==> src/rtl/semaforo_ctrl_pkg.sv <==
// Shared types, lamp encodings and width helpers for the traffic-light sequencer.
package semaforo_ctrl_pkg;

   typedef enum logic [1:0] {
      S_VERDE,
      S_AMBAR,
      S_ROJO,
      S_INTERMIT
   } fase_e;

   // Car lamps are one-hot {rojo, ambar, verde}
   localparam logic [2:0] COCHE_OFF    = 3'b000;
   localparam logic [2:0] COCHE_VERDE  = 3'b001;
   localparam logic [2:0] COCHE_AMBAR  = 3'b010;
   localparam logic [2:0] COCHE_ROJO   = 3'b100;

   // Pedestrian lamps are one-hot {verde, rojo}
   localparam logic [1:0] PEATON_OFF   = 2'b00;
   localparam logic [1:0] PEATON_ROJO  = 2'b01;
   localparam logic [1:0] PEATON_VERDE = 2'b10;

   // Bits needed to hold 0..value-1, never less than one
   function automatic int unsigned clogb2(input int unsigned value);
      int unsigned res;
      res = 0;
      for (int unsigned v = value - 1; v > 0; v = v >> 1) begin
         res = res + 1;
      end
      return (res == 0) ? 1 : res;
   endfunction

   function automatic int unsigned max_dur(input int unsigned a, input int unsigned b,
                                           input int unsigned c, input int unsigned d);
      int unsigned m;
      m = a;
      if (b > m) m = b;
      if (c > m) m = c;
      if (d > m) m = d;
      return m;
   endfunction

   // Counter width for the default phase lengths
   localparam int unsigned DEF_WIDTH = clogb2(max_dur(20, 5, 4, 16));

endpackage

==> src/rtl/semaforo_ctrl_if.sv <==
// Strobe/request inputs and lamp/status outputs of the sequencer.
interface semaforo_ctrl_if
   import semaforo_ctrl_pkg::*;
#(
   parameter int unsigned WIDTH = DEF_WIDTH
) ();

   logic             tick_en;
   logic             ped_req;
   logic             averia;
   logic [2:0]       luz_coche;
   logic [1:0]       luz_peaton;
   logic             ped_ack;
   logic [WIDTH-1:0] phase_count;
   logic             phase_tc;

   modport master (
      output tick_en, ped_req, averia,
      input  luz_coche, luz_peaton, ped_ack, phase_count, phase_tc
   );

   modport slave (
      input  tick_en, ped_req, averia,
      output luz_coche, luz_peaton, ped_ack, phase_count, phase_tc
   );

endinterface

==> src/rtl/semaforo_ctrl_fase_timer.sv <==
// Modulo phase counter: advances on tick_en, wraps at len-1, clr wins over counting.
module fase_timer
   import semaforo_ctrl_pkg::*;
#(
   parameter int unsigned WIDTH = DEF_WIDTH
) (
   input  logic             clock,
   input  logic             reset,
   input  logic             tick_en,
   input  logic             clr,
   input  logic [WIDTH:0]   len,
   output logic [WIDTH-1:0] count,
   output logic             tc
);

   logic [WIDTH-1:0] count_q, count_d;
   logic             at_end;

   // Next count: clear, wrap at terminal count, or step on the strobe
   always_comb begin
      at_end  = ({1'b0, count_q} == (len - 1'b1));
      count_d = count_q;
      if (clr) begin
         count_d = '0;
      end else if (tick_en) begin
         count_d = at_end ? '0 : count_q + 1'b1;
      end
   end

   // Count register
   always_ff @(posedge clock) begin
      if (reset) begin
         count_q <= '0;
      end else begin
         count_q <= count_d;
      end
   end

   assign count = count_q;
   assign tc    = at_end;

endmodule

==> src/rtl/semaforo_ctrl.sv <==
// Traffic-light sequencer: green/amber/red phases, pedestrian early exit, blinking fault mode.
module semaforo_ctrl
   import semaforo_ctrl_pkg::*;
#(
   parameter int unsigned T_VERDE     = 20,
   parameter int unsigned T_MIN_VERDE = 5,
   parameter int unsigned T_AMBAR     = 4,
   parameter int unsigned T_ROJO      = 16
) (
   input logic            clock,
   input logic            reset,
   semaforo_ctrl_if.slave bus
);

   localparam int unsigned WIDTH = clogb2(max_dur(T_VERDE, T_MIN_VERDE, T_AMBAR, T_ROJO));
   localparam int unsigned LW    = WIDTH + 1;

   localparam logic [WIDTH:0] LEN_VERDE = LW'(T_VERDE);
   localparam logic [WIDTH:0] LEN_MIN   = LW'(T_MIN_VERDE);
   localparam logic [WIDTH:0] LEN_AMBAR = LW'(T_AMBAR);
   localparam logic [WIDTH:0] LEN_ROJO  = LW'(T_ROJO);
   localparam logic [WIDTH:0] MIN_M1    = LW'(T_MIN_VERDE - 1);

   fase_e            state_q, state_d;
   logic             pending_q, pending_d;
   logic             blink_q, blink_d;
   logic             ped_ack_q, ped_ack_d;
   logic [2:0]       luz_coche_q, luz_coche_d;
   logic [1:0]       luz_peaton_q, luz_peaton_d;

   logic [WIDTH:0]   len;
   logic [WIDTH-1:0] count;
   logic             tc;
   logic             clr;
   logic             early_exit;
   logic             phase_end;

   // Phase length seen by the timer; a pending request shortens green
   always_comb begin
      case (state_q)
         S_VERDE: len = pending_q ? LEN_MIN : LEN_VERDE;
         S_AMBAR: len = LEN_AMBAR;
         default: len = LEN_ROJO;
      endcase
   end

   fase_timer #(
      .WIDTH(WIDTH)
   ) u_timer (
      .clock  (clock),
      .reset  (reset),
      .tick_en(bus.tick_en),
      .clr    (clr),
      .len    (len),
      .count  (count),
      .tc     (tc)
   );

   // Next state, request latch, blink and lamp decode of the next state
   always_comb begin
      state_d    = state_q;
      pending_d  = pending_q;
      blink_d    = blink_q;
      ped_ack_d  = 1'b0;
      clr        = 1'b0;
      // A request latched late in green leaves count above the shortened
      // length, so the exit is a >= test rather than the timer's wrap.
      early_exit = (state_q == S_VERDE) && pending_q && ({1'b0, count} >= MIN_M1);
      phase_end  = bus.tick_en && (tc || early_exit);

      if (bus.averia) begin
         state_d   = S_INTERMIT;
         clr       = 1'b1;
         pending_d = 1'b0;
         blink_d   = (state_q == S_INTERMIT) ? (blink_q ^ bus.tick_en) : 1'b1;
      end else if (state_q == S_INTERMIT) begin
         state_d = S_ROJO;
         clr     = 1'b1;
         blink_d = 1'b0;
      end else begin
         if (bus.ped_req && (state_q != S_ROJO)) begin
            pending_d = 1'b1;
         end
         if (phase_end) begin
            clr = 1'b1;
            case (state_q)
               S_VERDE: state_d = S_AMBAR;
               S_AMBAR: begin
                  state_d   = S_ROJO;
                  ped_ack_d = pending_q | bus.ped_req;
                  pending_d = 1'b0;
               end
               default: state_d = S_VERDE;
            endcase
         end
      end

      case (state_d)
         S_VERDE: begin
            luz_coche_d  = COCHE_VERDE;
            luz_peaton_d = PEATON_ROJO;
         end
         S_AMBAR: begin
            luz_coche_d  = COCHE_AMBAR;
            luz_peaton_d = PEATON_ROJO;
         end
         S_ROJO: begin
            luz_coche_d  = COCHE_ROJO;
            luz_peaton_d = PEATON_VERDE;
         end
         default: begin
            luz_coche_d  = blink_d ? COCHE_AMBAR : COCHE_OFF;
            luz_peaton_d = PEATON_OFF;
         end
      endcase
   end

   // FSM and registered lamp outputs
   always_ff @(posedge clock) begin
      if (reset) begin
         state_q      <= S_VERDE;
         pending_q    <= 1'b0;
         blink_q      <= 1'b0;
         ped_ack_q    <= 1'b0;
         luz_coche_q  <= COCHE_VERDE;
         luz_peaton_q <= PEATON_ROJO;
      end else begin
         state_q      <= state_d;
         pending_q    <= pending_d;
         blink_q      <= blink_d;
         ped_ack_q    <= ped_ack_d;
         luz_coche_q  <= luz_coche_d;
         luz_peaton_q <= luz_peaton_d;
      end
   end

   assign bus.luz_coche   = luz_coche_q;
   assign bus.luz_peaton  = luz_peaton_q;
   assign bus.ped_ack     = ped_ack_q;
   assign bus.phase_count = count;
   assign bus.phase_tc    = tc && (state_q != S_INTERMIT);

endmodule

==> src/flat_wrapper.sv <==
// flat-port wrapper written by rule: the top's interface ports become plain ports
module semaforo_ctrl_flat import semaforo_ctrl_pkg::*;
#(
   parameter int unsigned T_VERDE     = 20,
   parameter int unsigned T_MIN_VERDE = 5,
   parameter int unsigned T_AMBAR     = 4,
   parameter int unsigned T_ROJO      = 16
)
  (clock, reset, bus_tick_en, bus_ped_req, bus_averia, bus_luz_coche, bus_luz_peaton, bus_ped_ack, bus_phase_count, bus_phase_tc);
  semaforo_ctrl_if bus_i ();
  input logic clock;
  input logic reset;
  input wire logic [$bits(bus_i.tick_en)-1:0] bus_tick_en;
  input wire logic [$bits(bus_i.ped_req)-1:0] bus_ped_req;
  input wire logic [$bits(bus_i.averia)-1:0] bus_averia;
  output wire logic [$bits(bus_i.luz_coche)-1:0] bus_luz_coche;
  output wire logic [$bits(bus_i.luz_peaton)-1:0] bus_luz_peaton;
  output wire logic [$bits(bus_i.ped_ack)-1:0] bus_ped_ack;
  output wire logic [$bits(bus_i.phase_count)-1:0] bus_phase_count;
  output wire logic [$bits(bus_i.phase_tc)-1:0] bus_phase_tc;
  assign bus_i.tick_en = bus_tick_en;
  assign bus_i.ped_req = bus_ped_req;
  assign bus_i.averia = bus_averia;
  assign bus_luz_coche = bus_i.luz_coche;
  assign bus_luz_peaton = bus_i.luz_peaton;
  assign bus_ped_ack = bus_i.ped_ack;
  assign bus_phase_count = bus_i.phase_count;
  assign bus_phase_tc = bus_i.phase_tc;
  semaforo_ctrl #(.T_VERDE(T_VERDE), .T_MIN_VERDE(T_MIN_VERDE), .T_AMBAR(T_AMBAR), .T_ROJO(T_ROJO)) u_core (.clock(clock), .reset(reset), .bus(bus_i));
endmodule
==> config.mk <==
export PLATFORM = asap7
export DESIGN_NAME = semaforo_ctrl_flat
export DESIGN_NICKNAME = d
export VERILOG_FILES = /design/src/rtl/semaforo_ctrl_pkg.sv /design/src/rtl/semaforo_ctrl_if.sv /design/src/rtl/semaforo_ctrl_fase_timer.sv /design/src/rtl/semaforo_ctrl.sv /design/src/flat_wrapper.sv
export SDC_FILE = /design/constraint.sdc
export NUM_CORES = 1
export LEC_CHECK = 0
export ABC_AREA = 1
export BUFFER_PORTS_ARGS = -buffer_cell BUFx3_ASAP7_75t_R
export CORE_ASPECT_RATIO = 1.75
export CORE_MARGIN = 1
export CORE_UTILIZATION = 30
export CORNER = TC
export DETAILED_ROUTE_END_ITERATION = 10
export PLACE_DENSITY = 0.6
export RECOVER_POWER = 25
export SYNTH_ARGS = -nofsm -noshare
export SYNTH_HDL_FRONTEND = slang
export SYNTH_SLANG_ARGS = --single-unit
==> constraint.sdc <==
# times in ps, capacitances in fF
create_clock -name clock -period 715 [get_ports clock]
set_input_delay 0 -clock clock [delete_from_list [all_inputs] [get_ports clock]]
set_output_delay 0 -clock clock [all_outputs]
set_load 0.5 [all_outputs]
Word-level counts from Yosys, hierarchy flattened
Cells that the tools add are included.
{"block": "classes", "bitwise_logic": 4, "n_reduce_logical": 12, "order_cmp": 1, "n_mux": 19, "n_addsub": 2, "n_eq_ne": 7}
{"op": "6-bit one-hot mux with 2 select lines", "count": 1}
{"op": "5-bit 2-to-1 mux", "count": 2}
{"op": "1-bit 2-to-1 mux", "count": 9}
{"op": "3-bit one-hot mux with 3 select lines", "count": 1}
{"op": "2-bit 2-to-1 mux", "count": 4}
{"op": "2-bit one-hot mux with 2 select lines", "count": 2}
{"op": "5-bit by 6-bit == test with 1-bit output", "count": 1}
{"op": "2-bit OR reduction", "count": 3}
{"op": "6-bit by 1-bit subtractor with 6-bit output, second input constant", "count": 1}
{"op": "5-bit by 1-bit adder with 5-bit output, second input constant", "count": 1}
{"op": "5-bit by 3-bit greater-or-equal comparator with 1-bit output, second input constant", "count": 1}
{"op": "1-bit logical AND", "count": 5}
{"op": "5-bit OR reduction", "count": 1}
{"op": "2-bit by 1-bit == test with 1-bit output, second input constant", "count": 2}
{"op": "2-bit == test, second input constant", "count": 2}
{"op": "2-bit logical NOT", "count": 2}
{"op": "2-bit != test, second input constant", "count": 2}
{"op": "1-bit inverter", "count": 2}
{"op": "1-bit logical OR", "count": 1}
{"op": "1-bit bitwise OR", "count": 1}
{"op": "1-bit bitwise XOR", "count": 1}
{"block": "totals", "word_cells": 52, "output_inout_bits": 12, "reg_bits": 15}

Longest topological paths before layout
Gate-level depths: netlist of run 1.
{"block": "depth", "ltp_word": 12, "ltp_mapped": 10, "depth_no_buf": 10}

Modules after synthesis
From an unflattened synthesis of run 1, not the netlist that was laid out.
{"block": "hier_totals", "cells_unflattened": 135, "hier_area_um2": 16.300}
{"module": "fase_timer", "seq_area_each_um2": 1.458, "n_inst": 1, "area_each_um2": 8.165, "cells_per_inst": 69}
{"module": "semaforo_ctrl", "seq_area_each_um2": 2.624, "n_inst": 1, "area_each_um2": 8.136, "cells_per_inst": 66}

Worst setup path before layout of run 1
OpenSTA, ideal clock, no wires.
{"block": "synth_timing", "path_type": "reg2reg", "startpoint": "register u_core.u_timer.count_q[2], in the netlist u_core.u_timer.count[2]", "endpoint": "register u_core.state_q[0]", "stages_incl_launch_ff": 10, "path_slack_ps": 447.3, "arrival_time_ps": 251.8, "t_required_ps": 699.1, "period_less_slack_ps": 267.7, "setup_time_ps": 15.9, "cell_sequence": "DFFHQNx1 -> NOR2x1 -> OAI21x1 -> NOR2x1 -> NAND3x1 -> AOI21x1 -> NOR2x1 -> INVx2 -> NAND2x1 -> AND2x4"}
{"block": "synth_via", "elab_chain_cells": 7}
{"item": "start, declared", "line": "semaforo_ctrl_fase_timer.sv:16", "text": "logic [WIDTH-1:0] count_q, count_d;"}
{"item": "start signal, assigned", "line": "semaforo_ctrl_fase_timer.sv:35", "text": "count_q <= count_d;"}
{"item": "5-bit by 3-bit greater-or-equal comparator with 1-bit output", "line": "semaforo_ctrl.sv:68", "text": "early_exit = (state_q == S_VERDE) && pending_q && ({1'b0, count} >= MIN_M1);"}
{"item": "1-bit logical AND", "line": "semaforo_ctrl.sv:68"}
{"item": "1-bit logical OR *", "line": "semaforo_ctrl.sv:69", "text": "phase_end = bus.tick_en && (tc || early_exit);"}
{"item": "1-bit logical AND *", "line": "semaforo_ctrl.sv:69"}
{"item": "2-bit 2-to-1 mux *", "line": "semaforo_ctrl.sv:84", "text": "if (phase_end) begin"}
{"item": "2-bit 2-to-1 mux *", "line": "semaforo_ctrl.sv:76", "text": "end else if (state_q == S_INTERMIT) begin"}
{"item": "2-bit 2-to-1 mux *", "line": "semaforo_ctrl.sv:71", "text": "if (bus.averia) begin"}
{"item": "end signal, assigned", "line": "semaforo_ctrl.sv:128", "text": "state_q <= state_d;"}
{"item": "end, declared", "line": "semaforo_ctrl.sv:24", "text": "fase_e state_q, state_d;"}
Mark *: on every way between the ends. The rest lies on a longest branch, timed or not.
A chain may end at the register's enable or synchronous reset.

Final worst setup path of run 1
{"block": "layout_timing", "startpoint": "register u_core.state_q[1]", "endpoint": "register u_core.state_q[0]"}
{"block": "layout_via", "elab_chain_cells": 9}
{"item": "2-bit by 1-bit == test with 1-bit output / 2-bit logical NOT (equally long branches)", "line": "semaforo_ctrl.sv:40, semaforo_ctrl.sv:86, semaforo_ctrl.sv:68"}
{"item": "6-bit one-hot mux with 2 select lines", "line": "semaforo_ctrl.sv:40", "text": "case (state_q)"}
{"item": "6-bit by 1-bit subtractor with 6-bit output", "line": "semaforo_ctrl_fase_timer.sv:21", "text": "at_end = ({1'b0, count_q} == (len - 1'b1));"}
{"item": "5-bit by 6-bit == test with 1-bit output", "line": "semaforo_ctrl_fase_timer.sv:21"}
{"item": "1-bit logical OR", "line": "semaforo_ctrl.sv:69"}
{"item": "1-bit logical AND", "line": "semaforo_ctrl.sv:69"}
{"item": "2-bit 2-to-1 mux", "line": "semaforo_ctrl.sv:84"}
{"item": "2-bit 2-to-1 mux *", "line": "semaforo_ctrl.sv:76"}
{"item": "2-bit 2-to-1 mux *", "line": "semaforo_ctrl.sv:71"}
Marked as above.

==> results of run 1 <==
==> cells in the final DEF, fill, tap and decap left out <==
master     n
NAND2x1    9
NOR2x1    13
NAND3x1    4
AND2x2     1
DFFHQNx1  14
OR3x1      2
OR3x2      1
OA21x2     2
AO21x1     2
NAND2x2    1
BUFx2     16
INVx3      1
XOR2x2     5
AND3x1     1
AND2x4     2
AOI21x1    7
BUFx3     10
OAI21x1    7
BUFx4f     1
NOR2x2     1
INVx2      5
NOR3x1     2
OA211x2    1
INVx1     17
AND4x2     1
==> metal layers <==
layer | track usage, % | vias to the layer above
M7 | 0 | -
M2 | 6.60 | 430
M1 | - | 359
M4 | 1.75 | 13
M3 | 8.76 | 26
M6 | 0 | 0
M5 | 1.77 | 0
==> synthesized netlist by cell type (2+ instances only) <==
| cell type | instances | area share (%) |
|---|---|---|
| OAI21x1 | 7 | 6.6 |
| AND2x4 | 2 | 2.4 |
| AOI21x1 | 7 | 6.6 |
| INVx2 | 5 | 2.4 |
| NAND2x1 | 9 | 6.4 |
| OA21x2 | 2 | 1.6 |
| NOR2x1 | 13 | 9.2 |
| OR3x1 | 2 | 1.4 |
| XOR2x2 | 5 | 6.5 |
| AO21x1 | 2 | 1.4 |
| DFFHQNx1 | 14 | 33 |
| INVx1 | 17 | 6.0 |
| NOR3x1 | 2 | 2.6 |
| NAND3x1 | 4 | 5.2 |
==> cells by family (layout without fill, tap and decap cells) <==
family,count (synthesis),after routing,synth area share (%)
and+or+nand+nor,38,38,32.6
buffers and inverters,25,50,10.7
AOI/OAI and AO/OA,19,19,17.2
DFF,14,14,33.0
xor gates and xnor gates,5,5,6.48
==> power groups by stage <==
stage	registers, mW	clock network [mW]	logic [mW]
final	0.0251	0.0146	0.00937
after global routing	0.0252	0.0157	0.00988
after CTS	0.0251	0.0150	0.00966
after detailed placement	0.0260	0	0.00895
after global placement	0.0260	0	0.00892
after floorplan	0.0255	0	0.00734
==> per-stage QoR <==
step	std cells	hold slack, ps
2_1_floorplan	101	-5.29
3_3_place_gp	177	13.1
3_5_place_dp	177	13.4
4_1_cts	188	2.70
5_1_grt	188	1.51
6_report	188	3.65
==> sequential cells by signal (all words and copies together) (netlist names) <==
register,cells
u_core.pending_q,1
u_core.state_q,2
u_core.blink_q,1
u_core.bus.luz_coche,2
u_core.bus.luz_peaton,2
u_core.u_timer.count,5
u_core.bus.ped_ack,1
==> area by class of cell <==
cell class / count / area [sq um]
Inverter: 23 / 1.11
Tap cell: 62 / 1.81
Clock buffer: 4 / 0.335
Fill cell: 234 / 24.1
Timing Repair Buffer: 23 / 1.82
Sequential cell: 14 / 4.08
Multi-Input combinational cell: 62 / 6.97
==> what timing repair did <==
item | CTS | global route
endpoints found under the hold margin | 8 | 0
hold buffers | 7 | 0
endpoints found under the setup margin | 0 | 0
setup buffers | 0 | 0
==> worst max-delay path: cells and delay by family, from the launching register on <==
kind | cells | cell delay, ps
buffers and inverters | 1 | 10
AND/OR/NAND/NOR | 5 | 146
AO/OA/AOI/OAI | 2 | 53
flip-flops | 1 | 91
==> worst max-delay path by stage <==
| stage | from | to | slack, ps | cells past startpoint |
|---|---|---|---|---|
| floorplan | u_core.u_timer.count[2] | u_core.state_q[0] | 447 | 9 |
| global placement | u_core.state_q[1] | u_core.state_q[0] | 413 | 8 |
| detailed placement | u_core.state_q[1] | u_core.state_q[0] | 406 | 8 |
| CTS | u_core.state_q[1] | u_core.state_q[0] | 401 | 8 |
| global route | u_core.state_q[1] | u_core.state_q[0] | 385 | 8 |
| finish | u_core.state_q[1] | u_core.state_q[0] | 401 | 8 |
==> qor.csv, run 1 <==
stage,metric,value,unit
status,status,"finished, final reports clean",
setup_path,path_max_fanout,10,
sta,period_minus_slack,314,ps
job,cap_violations,0,
finish,syn_to_final_growth,30.3,%
setup_path,path_class,reg -> reg,
setup_path,crit_path_frequent_cell,NAND3x1,
power_and_ir_drop,p_total,0.0491,mW
routing,vias,828,
cts,clk_latency,44,ps
sta,slew_headroom,69.7,%
yosys,synth_warnings,1,
placed_design,io_buffers,16,
sta,setup_violations,0,
worst_hold_path,holdPathEnd,u_core.bus.ped_ack,
routing,vias_per_cell,4.40,
yosys,ys_async_sr_fraction,0,%
yosys,synthesis.nets,106,
sta,layout_setup_ws,401,ps
cts,cts_resized,0,
power_and_ir_drop,power_leakage,13.4,nW
die,rows,31,
global_route,grt_usage,3.91,%
global_route,grt_max_degree,11,
setup_path,r2r_cells,8,
yosys,synth_seq_cells,14,
setup_path,r2r-start,u_core.state_q[1],
power_and_ir_drop,peakVddDrop,0.909,mV
routing,drtAntennaViolNets,0,
finish,final_area,16.1,sq um
die,die_area,72.0,sq um
cts,clk_pin_slew,27,ps
setup_path,crit_path_start_kind,flip-flop,
routing,drt_iter0_drc,30,
routing,wirelength,205,um
global_route,grt-ovfl-total,0,
setup_path,crit_path_end_kind,flip-flop,
die,dieWidth,6.86,um
power_and_ir_drop,p_per_area,3040,nW/um^2
yosys,ys.flop_type,DFFHQNx1,
worst_hold_path,hold_depth,3,
power_and_ir_drop,p_comb_share,19.1,%
routing,wl_m4,14,um
die,ios,17,
cts,cts.sinks,14,
die,start_util,30.8,%
global_route,grt_pass1_vias,890,
setup_path,critical_path.max_stage_delay,91,ps
routing,wl_per_cell,1.09,um
sta,finClkSkew,4.01,ps
cts,numCtsBuffers,3,
placed_design,post_dp_cell_area,15.4,sq um
placed_design,dp_hpwl,178,um
cts,clockBufferDepth,2,
power_and_ir_drop,p_clk_share,29.8,%
cts,cts_tree,built,
sta,fmax,3180,MHz
yosys,synth_area_per_cell,0.123,sq um
power_and_ir_drop,switching_share,28.2,%
setup_path,worstReg2RegEnd,u_core.state_q[0],
global_route,grt_pass1_wl,360,um
finish,nNetsFinal,132,
sta,timing.setup.tns,0,ps
yosys,syn_inst,101,
sta,rsz0062_at_grt,no,
finish,antenna_cells,0,
sta,drv_slew,0,
sta,fin_crit_sh,43.9,%
yosys,seq_area_frac_synth,33.0,%
setup_path,cp_cell_sequence,NAND3x1 > OAI21x1 > NAND3x1 > AOI21x1 > NOR2x1 > INVx2 > NAND2x1 > AND2x4,
setup_path,cpMaxStageDelayCell,DFFHQNx1,
sta,tightestPinTransition,97.0,ps
worst_hold_path,holdCritPathClass,in -> reg,
setup_path,cp.required,747,ps
worst_hold_path,holdCritStartpoint,bus_ped_req,
finish,utilization,40.1,%
yosys,synth_cell_type_count,24,
die,die_h,10.5,um
cts,htreeDepth,1,
sta,hold_violations,0,
finish,drive_above_1_share,38.1,%
routing,firstDrtPassIters,2,
routing,dr_wl_m3,109,um
placed_design,dp_slack,406,ps
cts,cts-root-buf,BUFx2,
power_and_ir_drop,pwr-share-seq,51.1,%
routing,drc,0,
power_and_ir_drop,power_switching,0.0138,mW
setup_path,cp.arrival,346,ps
routing,routedLengthm2,74,um
yosys,syn_area,12.4,sq um
placed_design,gp_routability_congestion,0.526,
die,core,40.2,sq um
setup_path,rrSetupSlack,401,ps
power_and_ir_drop,intPower,0.0352,mW
routing,top_layer_used,M5,
Power figures use the tool's default switching activity.
==> run 2: changes to the inputs <==
--- a/config.mk
+++ b/config.mk
@@ -5,7 +5,7 @@
 export SDC_FILE = /design/constraint.sdc
 export NUM_CORES = 1
 export LEC_CHECK = 0
-export ABC_AREA = 1
+export ABC_AREA = 0
 export BUFFER_PORTS_ARGS = -buffer_cell BUFx3_ASAP7_75t_R
 export CORE_ASPECT_RATIO = 1.75
 export CORE_MARGIN = 1
==> constraint.sdc (replaced) <==
# times in ps, capacitances in fF
create_clock -name clock -period 323 [get_ports clock]
set_input_delay 0 -clock clock [delete_from_list [all_inputs] [get_ports clock]]
set_output_delay 0 -clock clock [all_outputs]
set_load 0.5 [all_outputs]
==> qor.csv, run 2 <==
stage,metric,value,unit
status,status,"finished, final reports clean",
finish,antenna_cells,0,
cts,htreeDepth,1,
sta,timing.setup.tns,0,ps
die,die_area,72.7,sq um
power_and_ir_drop,peakVddDrop,1.54,mV
cts,cts-root-buf,BUFx2,
yosys,synth_cell_type_count,30,
finish,fillers,221,
job,cap_violations,0,
sta,fin_crit_sh,85.8,%
placed_design,gp_routability_congestion,0.479,
setup_path,cp.arrival,309,ps
cts,clockBufferDepth,2,
routing,vias,857,
yosys,seq_area_frac_synth,32.5,%
yosys,synth_area_per_cell,0.134,sq um
cts,numCtsBuffers,3,
setup_path,cp.required,355,ps
die,dieWidth,6.89,um
finish,nNetsFinal,121,
cts,cts.sinks,14,
sta,drv_slew,0,
routing,firstDrtPassIters,3,
yosys,synth_seq_cells,14,
routing,routedLengthm2,73,um
sta,period_minus_slack,277,ps
sta,finClkSkew,3.01,ps
die,start_util,30.9,%
finish,final_area,15.7,sq um
global_route,grt_pass1_vias,835,
placed_design,post_dp_cell_area,14.9,sq um
die,core,40.7,sq um
routing,wl_per_cell,1.19,um
finish,syn_to_final_growth,25.0,%
die,die_h,10.6,um
cts,clk_latency,44,ps
finish,largest_reg_flops,5,
sta,rsz0062_at_grt,no,
die,ios,17,
routing,drtAntennaViolNets,0,
sta,slew_headroom,76.6,%
routing,wirelength,211,um
worst_hold_path,holdCritStartpoint,bus_averia,
finish,final_cell_mix,"INVx1, BUFx2, DFFHQNx1",
power_and_ir_drop,p_total,0.109,mW
sta,tightestPinTransition,74.7,ps
yosys,yosysMostFrequentCell,INVx1,
cts,clk_pin_slew,27,ps
routing,vias_per_cell,4.84,
power_and_ir_drop,power_leakage,12.8,nW
global_route,grt_pass1_wl,351,um
setup_path,crit_path_end_kind,flip-flop,
power_and_ir_drop,p_per_area,6930,nW/um^2
placed_design,dp_hpwl,164,um
yosys,syn_inst,94,
yosys,synth.top_cell.area_share,32.5,%
finish,utilization,38.6,%
yosys,synth_warnings,1,
placed_design,io_buffers,16,
yosys,netlist_top_cells_count,"INVx1, DFFHQNx1, BUFx6f",
yosys,yosys.area.top_type,DFFHQNx1,
yosys,ys.flop_type,DFFHQNx1,
routing,wl_m4,15,um
yosys,ys_top_cells_by_area,"DFFHQNx1, BUFx6f, INVx1",
setup_path,worstSetupStartpoint,u_core.state_q[0],
yosys,syn_area,12.6,sq um
yosys,synthesis.nets,99,
global_route,grt_usage,3.82,%
sta,fmax,3610,MHz
setup_path,r2r-start,u_core.state_q[0],
global_route,grt-ovfl-total,0,
cts,cts_tree,built,
finish,drive_above_1_share,49.6,%
worst_hold_path,holdCritPathClass,in -> reg,
global_route,grt_max_degree,13,
routing,dr_wl_m3,111,um
yosys,ys_async_sr_fraction,0,%
die,rows,31,
sta,setup_violations,0,
setup_path,path_max_fanout,11,
sta,hold_violations,0,
setup_path,crit_path_start_kind,flip-flop,
routing,drt_iter0_drc,14,
setup_path,path_class,reg -> reg,
routing,drc,0,
==> run 2: cell count changes in the layout (fill, tap and decap cells not counted), moves of 4 or more <==
cell and delta:
AND5x1 +4, AOI21x1 -7, INVx2 -4, NAND2x1 -5
NAND3x1 -4, NOR2x1 -11, OAI21x1 -6, XNOR2x2 +4
XOR2x2 -5
==> run 2: repair_timing <==
item,in CTS,in global routing
setup buffers,0,0
setup endpoints to repair,0,0
hold endpoints to repair,6,1
hold buffers,6,1
resized for setup,0,0
==> run 2: per-stage QoR <==
stage / std cells / worst slack (ps) / hold WS, ps
after floorplan: 94 / 64.8 / -4.31
final: 177 / 46.0 / 4.80
after global routing: 177 / 37.9 / 4.12
after detailed placement: 166 / 47.2 / 17.8
after global placement: 166 / 53.7 / 18.3
after CTS: 176 / 47.6 / 0.354
==> run 2: critical path: stages (launching register included) <==
cell	delay, ps
DFFHQNx1	85
AND3x1	38
AOI211x1	14
AO22x2	47
NAND2x2	33
AND5x1	45
==> run 2: worst paths after layout <==
check                                 end  depth (start not counted)  slack (ps)
setup reg to reg  u_core.u_timer.count[3]                          5          46
hold / removal          u_core.state_q[0]                          3           5
setup / recovery  u_core.u_timer.count[3]                          5          46
hold reg to reg            u_core.blink_q                          3          87
==> run 2: area by class of cell <==
class                      instances  area (sq um)  share of cell area (%)
inverter                          17         0.758                    4.83
timing repair buffer              24          1.91                    12.2
clock buffer                       4         0.335                    2.14
sequential                        14          4.08                    26.0
multi-input combinational         56          6.79                    43.3
tap                               62          1.81                    11.5
==> run 2: logic make-up (layout without fill, tap and decap cells) <==
kind of cell,count (synthesis),after routing,share of synthesized area (%)
xor+xnor,4,4,5.11
compound gates,21,21,22.1
buf+inv,24,45,13.4
flops,14,14,32.5
simple gates,31,31,26.9
==> run 2: per-layer routing <==
metal | part of all wire, % | GRT usage (%) | up-vias
M1 | - | - | 368
M2 | 35 | 7.20 | 435
M3 | 53 | 7.87 | 42
M4 | 7.1 | 1.01 | 12
M5 | 5.2 | 2.56 | 0
M6 | 0 | 0 | 0
M7 | 0 | 0 | -
==> run 2: where the power goes <==
group	total [mW]	internal (mW)	switching (mW)
clock	0.0330	0.0152	0.0178
sequential	0.0559	0.0533	0.00255
combinational	0.0199	0.0113	0.00864
==> run 3: changes to the inputs <==
--- a/config.mk
+++ b/config.mk
@@ -12,8 +12,10 @@
 export CORE_UTILIZATION = 30
 export CORNER = TC
 export DETAILED_ROUTE_END_ITERATION = 10
-export PLACE_DENSITY = 0.6
+export PLACE_DENSITY = 0.59
 export RECOVER_POWER = 25
 export SYNTH_ARGS = -nofsm -noshare
 export SYNTH_HDL_FRONTEND = slang
+export SYNTH_HIERARCHICAL = 1
+export SYNTH_MINIMUM_KEEP_SIZE = 0
 export SYNTH_SLANG_ARGS = --single-unit
==> constraint.sdc (replaced) <==
# times in ps, capacitances in fF
create_clock -name clock -period 323 [get_ports clock]
set_input_delay 32.3 -clock clock [delete_from_list [all_inputs] [get_ports clock]]
set_output_delay 32.3 -clock clock [all_outputs]
set_load 0.5 [all_outputs]
==> qor.csv, run 3 <==
stage,metric,value,unit
cts,clk_pin_slew,28,ps
yosys,yosysMostFrequentCell,INVx1,
routing,routedLengthm2,85,um
placed_design,post_dp_cell_area,18.2,sq um
die,ios,17,
die,core,43.4,sq um
placed_design,dp_cells,215,
setup_path,path_class,reg -> out,
die,rows,32,
global_route,grt-ovfl-total,0,
finish,fillers,262,
yosys,ys_top_cells_by_area,"DFFHQNx1, INVx1, NOR2x1",
yosys,syn_area,13.7,sq um
sta,setup_violations,14,
worst_hold_path,hold_depth,3,
setup_path,cp.arrival,342,ps
finish,largest_reg_flops,5,
sta,slew_headroom,85.9,%
global_route,grt_max_degree,13,
finish,antenna_cells,0,
worst_hold_path,holdCritPathClass,in -> reg,
sta,fin_crit_sh,116,%
yosys,yosys.area.top_type,DFFHQNx1,
routing,drt_iter0_drc,30,
finish,syn_to_final_growth,44.2,%
yosys,synth_area_per_cell,0.118,sq um
routing,wirelength,284,um
yosys,netlist_top_cells_count,"INVx1, DFFHQNx1, NOR2x1",
setup_path,r2r_cells,13,
finish,drive_above_1_share,45.8,%
routing,vias_per_cell,4.77,
yosys,synth_seq_cells,14,
setup_path,path_max_fanout,4,
status,violations,negative setup slack,
routing,firstDrtPassIters,2,
die,start_util,31.5,%
setup_path,crit_path_start_kind,flip-flop,
yosys,synth_cell_type_count,31,
sta,drv_slew,0,
placed_design,dp_hpwl,233,um
yosys,ys_async_sr_fraction,0,%
die,die_h,10.9,um
placed_design,dp_slack,-35.9,ps
cts,clk_latency,44,ps
setup_path,cpMaxStageDelayCell,DFFHQNx1,
yosys,ys.flop_type,DFFHQNx1,
routing,wl_per_cell,1.23,um
setup_path,cp.required,291,ps
sta,rsz0062_at_grt,yes,
yosys,synth.top_cell.area_share,29.9,%
cts,cts_tree,built,
setup_path,cp_cell_sequence,INVx2 > AND3x4 > OR4x1 > AND4x2 > OR4x2 > NAND2x2 > INVx2 > BUFx3 > OA21x2 > BUFx3,
finish,final_cell_mix,"BUFx3, INVx1, DFFHQNx1",
cts,htreeDepth,1,
cts,clockBufferDepth,2,
cts,numCtsBuffers,3,
setup_path,critical_path.max_stage_delay,61,ps
routing,vias,1096,
routing,top_layer_used,M5,
die,dieWidth,7.10,um
finish,layout_commonest_cell,BUFx3,
power_and_ir_drop,peakVddDrop,1.83,mV
die,die_area,77.6,sq um
sta,layout_setup_ws,-51.2,ps
cts,cts-root-buf,BUFx2,
sta,period_minus_slack,374,ps
sta,finClkSkew,3.65,ps
finish,final_cell_count_no_fill,230,
power_and_ir_drop,power_leakage,19.4,nW
routing,wl_m4,9,um
status,status,"complete, but fails checks",
yosys,synth_warnings,34,
sta,hold_violations,0,
yosys,seq_area_frac_synth,29.9,%
yosys,syn_inst,116,
finish,final_area,19.7,sq um
routing,drtAntennaViolNets,0,
sta,timing.setup.tns,-431,ps
cts,cts.sinks,14,
global_route,grt_pass1_wl,468,um
global_route,grt_usage,4.82,%
setup_path,crit_path_end_kind,output port,
placed_design,gp_routability_congestion,0.476,
placed_design,io_buffers,16,
sta,fmax,2670,MHz
routing,drc,0,
power_and_ir_drop,p_per_area,6070,nW/um^2
finish,nNetsFinal,172,
sta,tightestPinTransition,45.1,ps
job,cap_violations,0,
global_route,grt_pass1_vias,1111,
routing,dr_wl_m3,174,um
## run 3: changes by cell type after synthesis, moves of 3 or more
cell / change
OR3x1: +4
OR4x1: +4
AND4x2: -3
NOR2x1: +6
INVx1: +5
## run 3: path summary, 6_finish.rpt
| check | slack (ps) | from | endpoint |
|---|---|---|---|
| worst min-delay path | 5 | bus_ped_req | u_core/bus.ped_ack |
| worst max-delay path | -51 | u_core/pending_q | bus_phase_tc |
| worst min register to register | 73 | u_core/blink_q | u_core/blink_q |
| worst max register to register | -50 | u_core/pending_q | u_core/bus.luz_coche[0] |
## run 3: per-layer routing
layer	up-vias	GRT usage (%)
M1	480	-
M3	33	11.8
M4	16	1.30
M6	0	0
M5	0	2.40
M7	-	0
M2	567	7.37
## run 3: cell families (layout without fill, tap and decap cells)
family,count (synthesis),after routing,share of synthesized area (%)
other,1,10,0.320
buffers and inverters,29,70,12.6
XOR/XNOR,7,7,8.32
AO/OA/AOI/OAI,22,22,18.2
AND/OR/NAND/NOR,43,43,30.6
flip-flops,14,14,29.9
## run 3: where the power goes
group | leakage (nW) | switching, mW | internal, mW | total, mW
Combinational | 15.9 | 0.0154 | 0.0162 | 0.0315
Sequential | 3.13 | 0.00144 | 0.0535 | 0.0550
Clock | 0.341 | 0.0179 | 0.0152 | 0.0331
Total | 19.4 | 0.0347 | 0.0849 | 0.120
## run 3: cell type report
type / instances / area [sq um] / area share, %
clock buffers: 4 / 0.335 / 1.70
inverters: 23 / 1.05 / 5.33
multi-input cells: 72 / 7.99 / 40.6
flip-flops and latches: 14 / 4.08 / 20.7
well taps: 64 / 1.87 / 9.47
tie cells: 10 / 0.437 / 2.22
repair buffers: 43 / 3.94 / 20.0
## run 3: through the flow
| step | power [mW] | utilization, % | hold WS (ps) |
|---|---|---|---|
| after floorplan | 0.0785 | - | 38.5 |
| after global placement | 0.0864 | 42.0 | 53.0 |
| after detailed placement | 0.0866 | 42.0 | 52.7 |
| after CTS | 0.120 | 45.3 | 4.28 |
| after global routing | 0.124 | 45.4 | 2.52 |
| final | 0.120 | 45.4 | 4.67 |
## run 3: critical path: cells and delay by family, from the launching register on
family | cells | cell delay [ps]
flip-flops | 1 | 61
AND/OR/NAND/NOR | 5 | 158
AO/OA/AOI/OAI | 1 | 17
buffers and inverters | 4 | 60
## run 3: what timing repair did
item,in CTS,in global routing
pin swaps,9,5
endpoints found under the setup margin,14,14
resized for setup,3,0
setup buffers,9,1
hold buffers,1,0
hold endpoints to repair,1,0
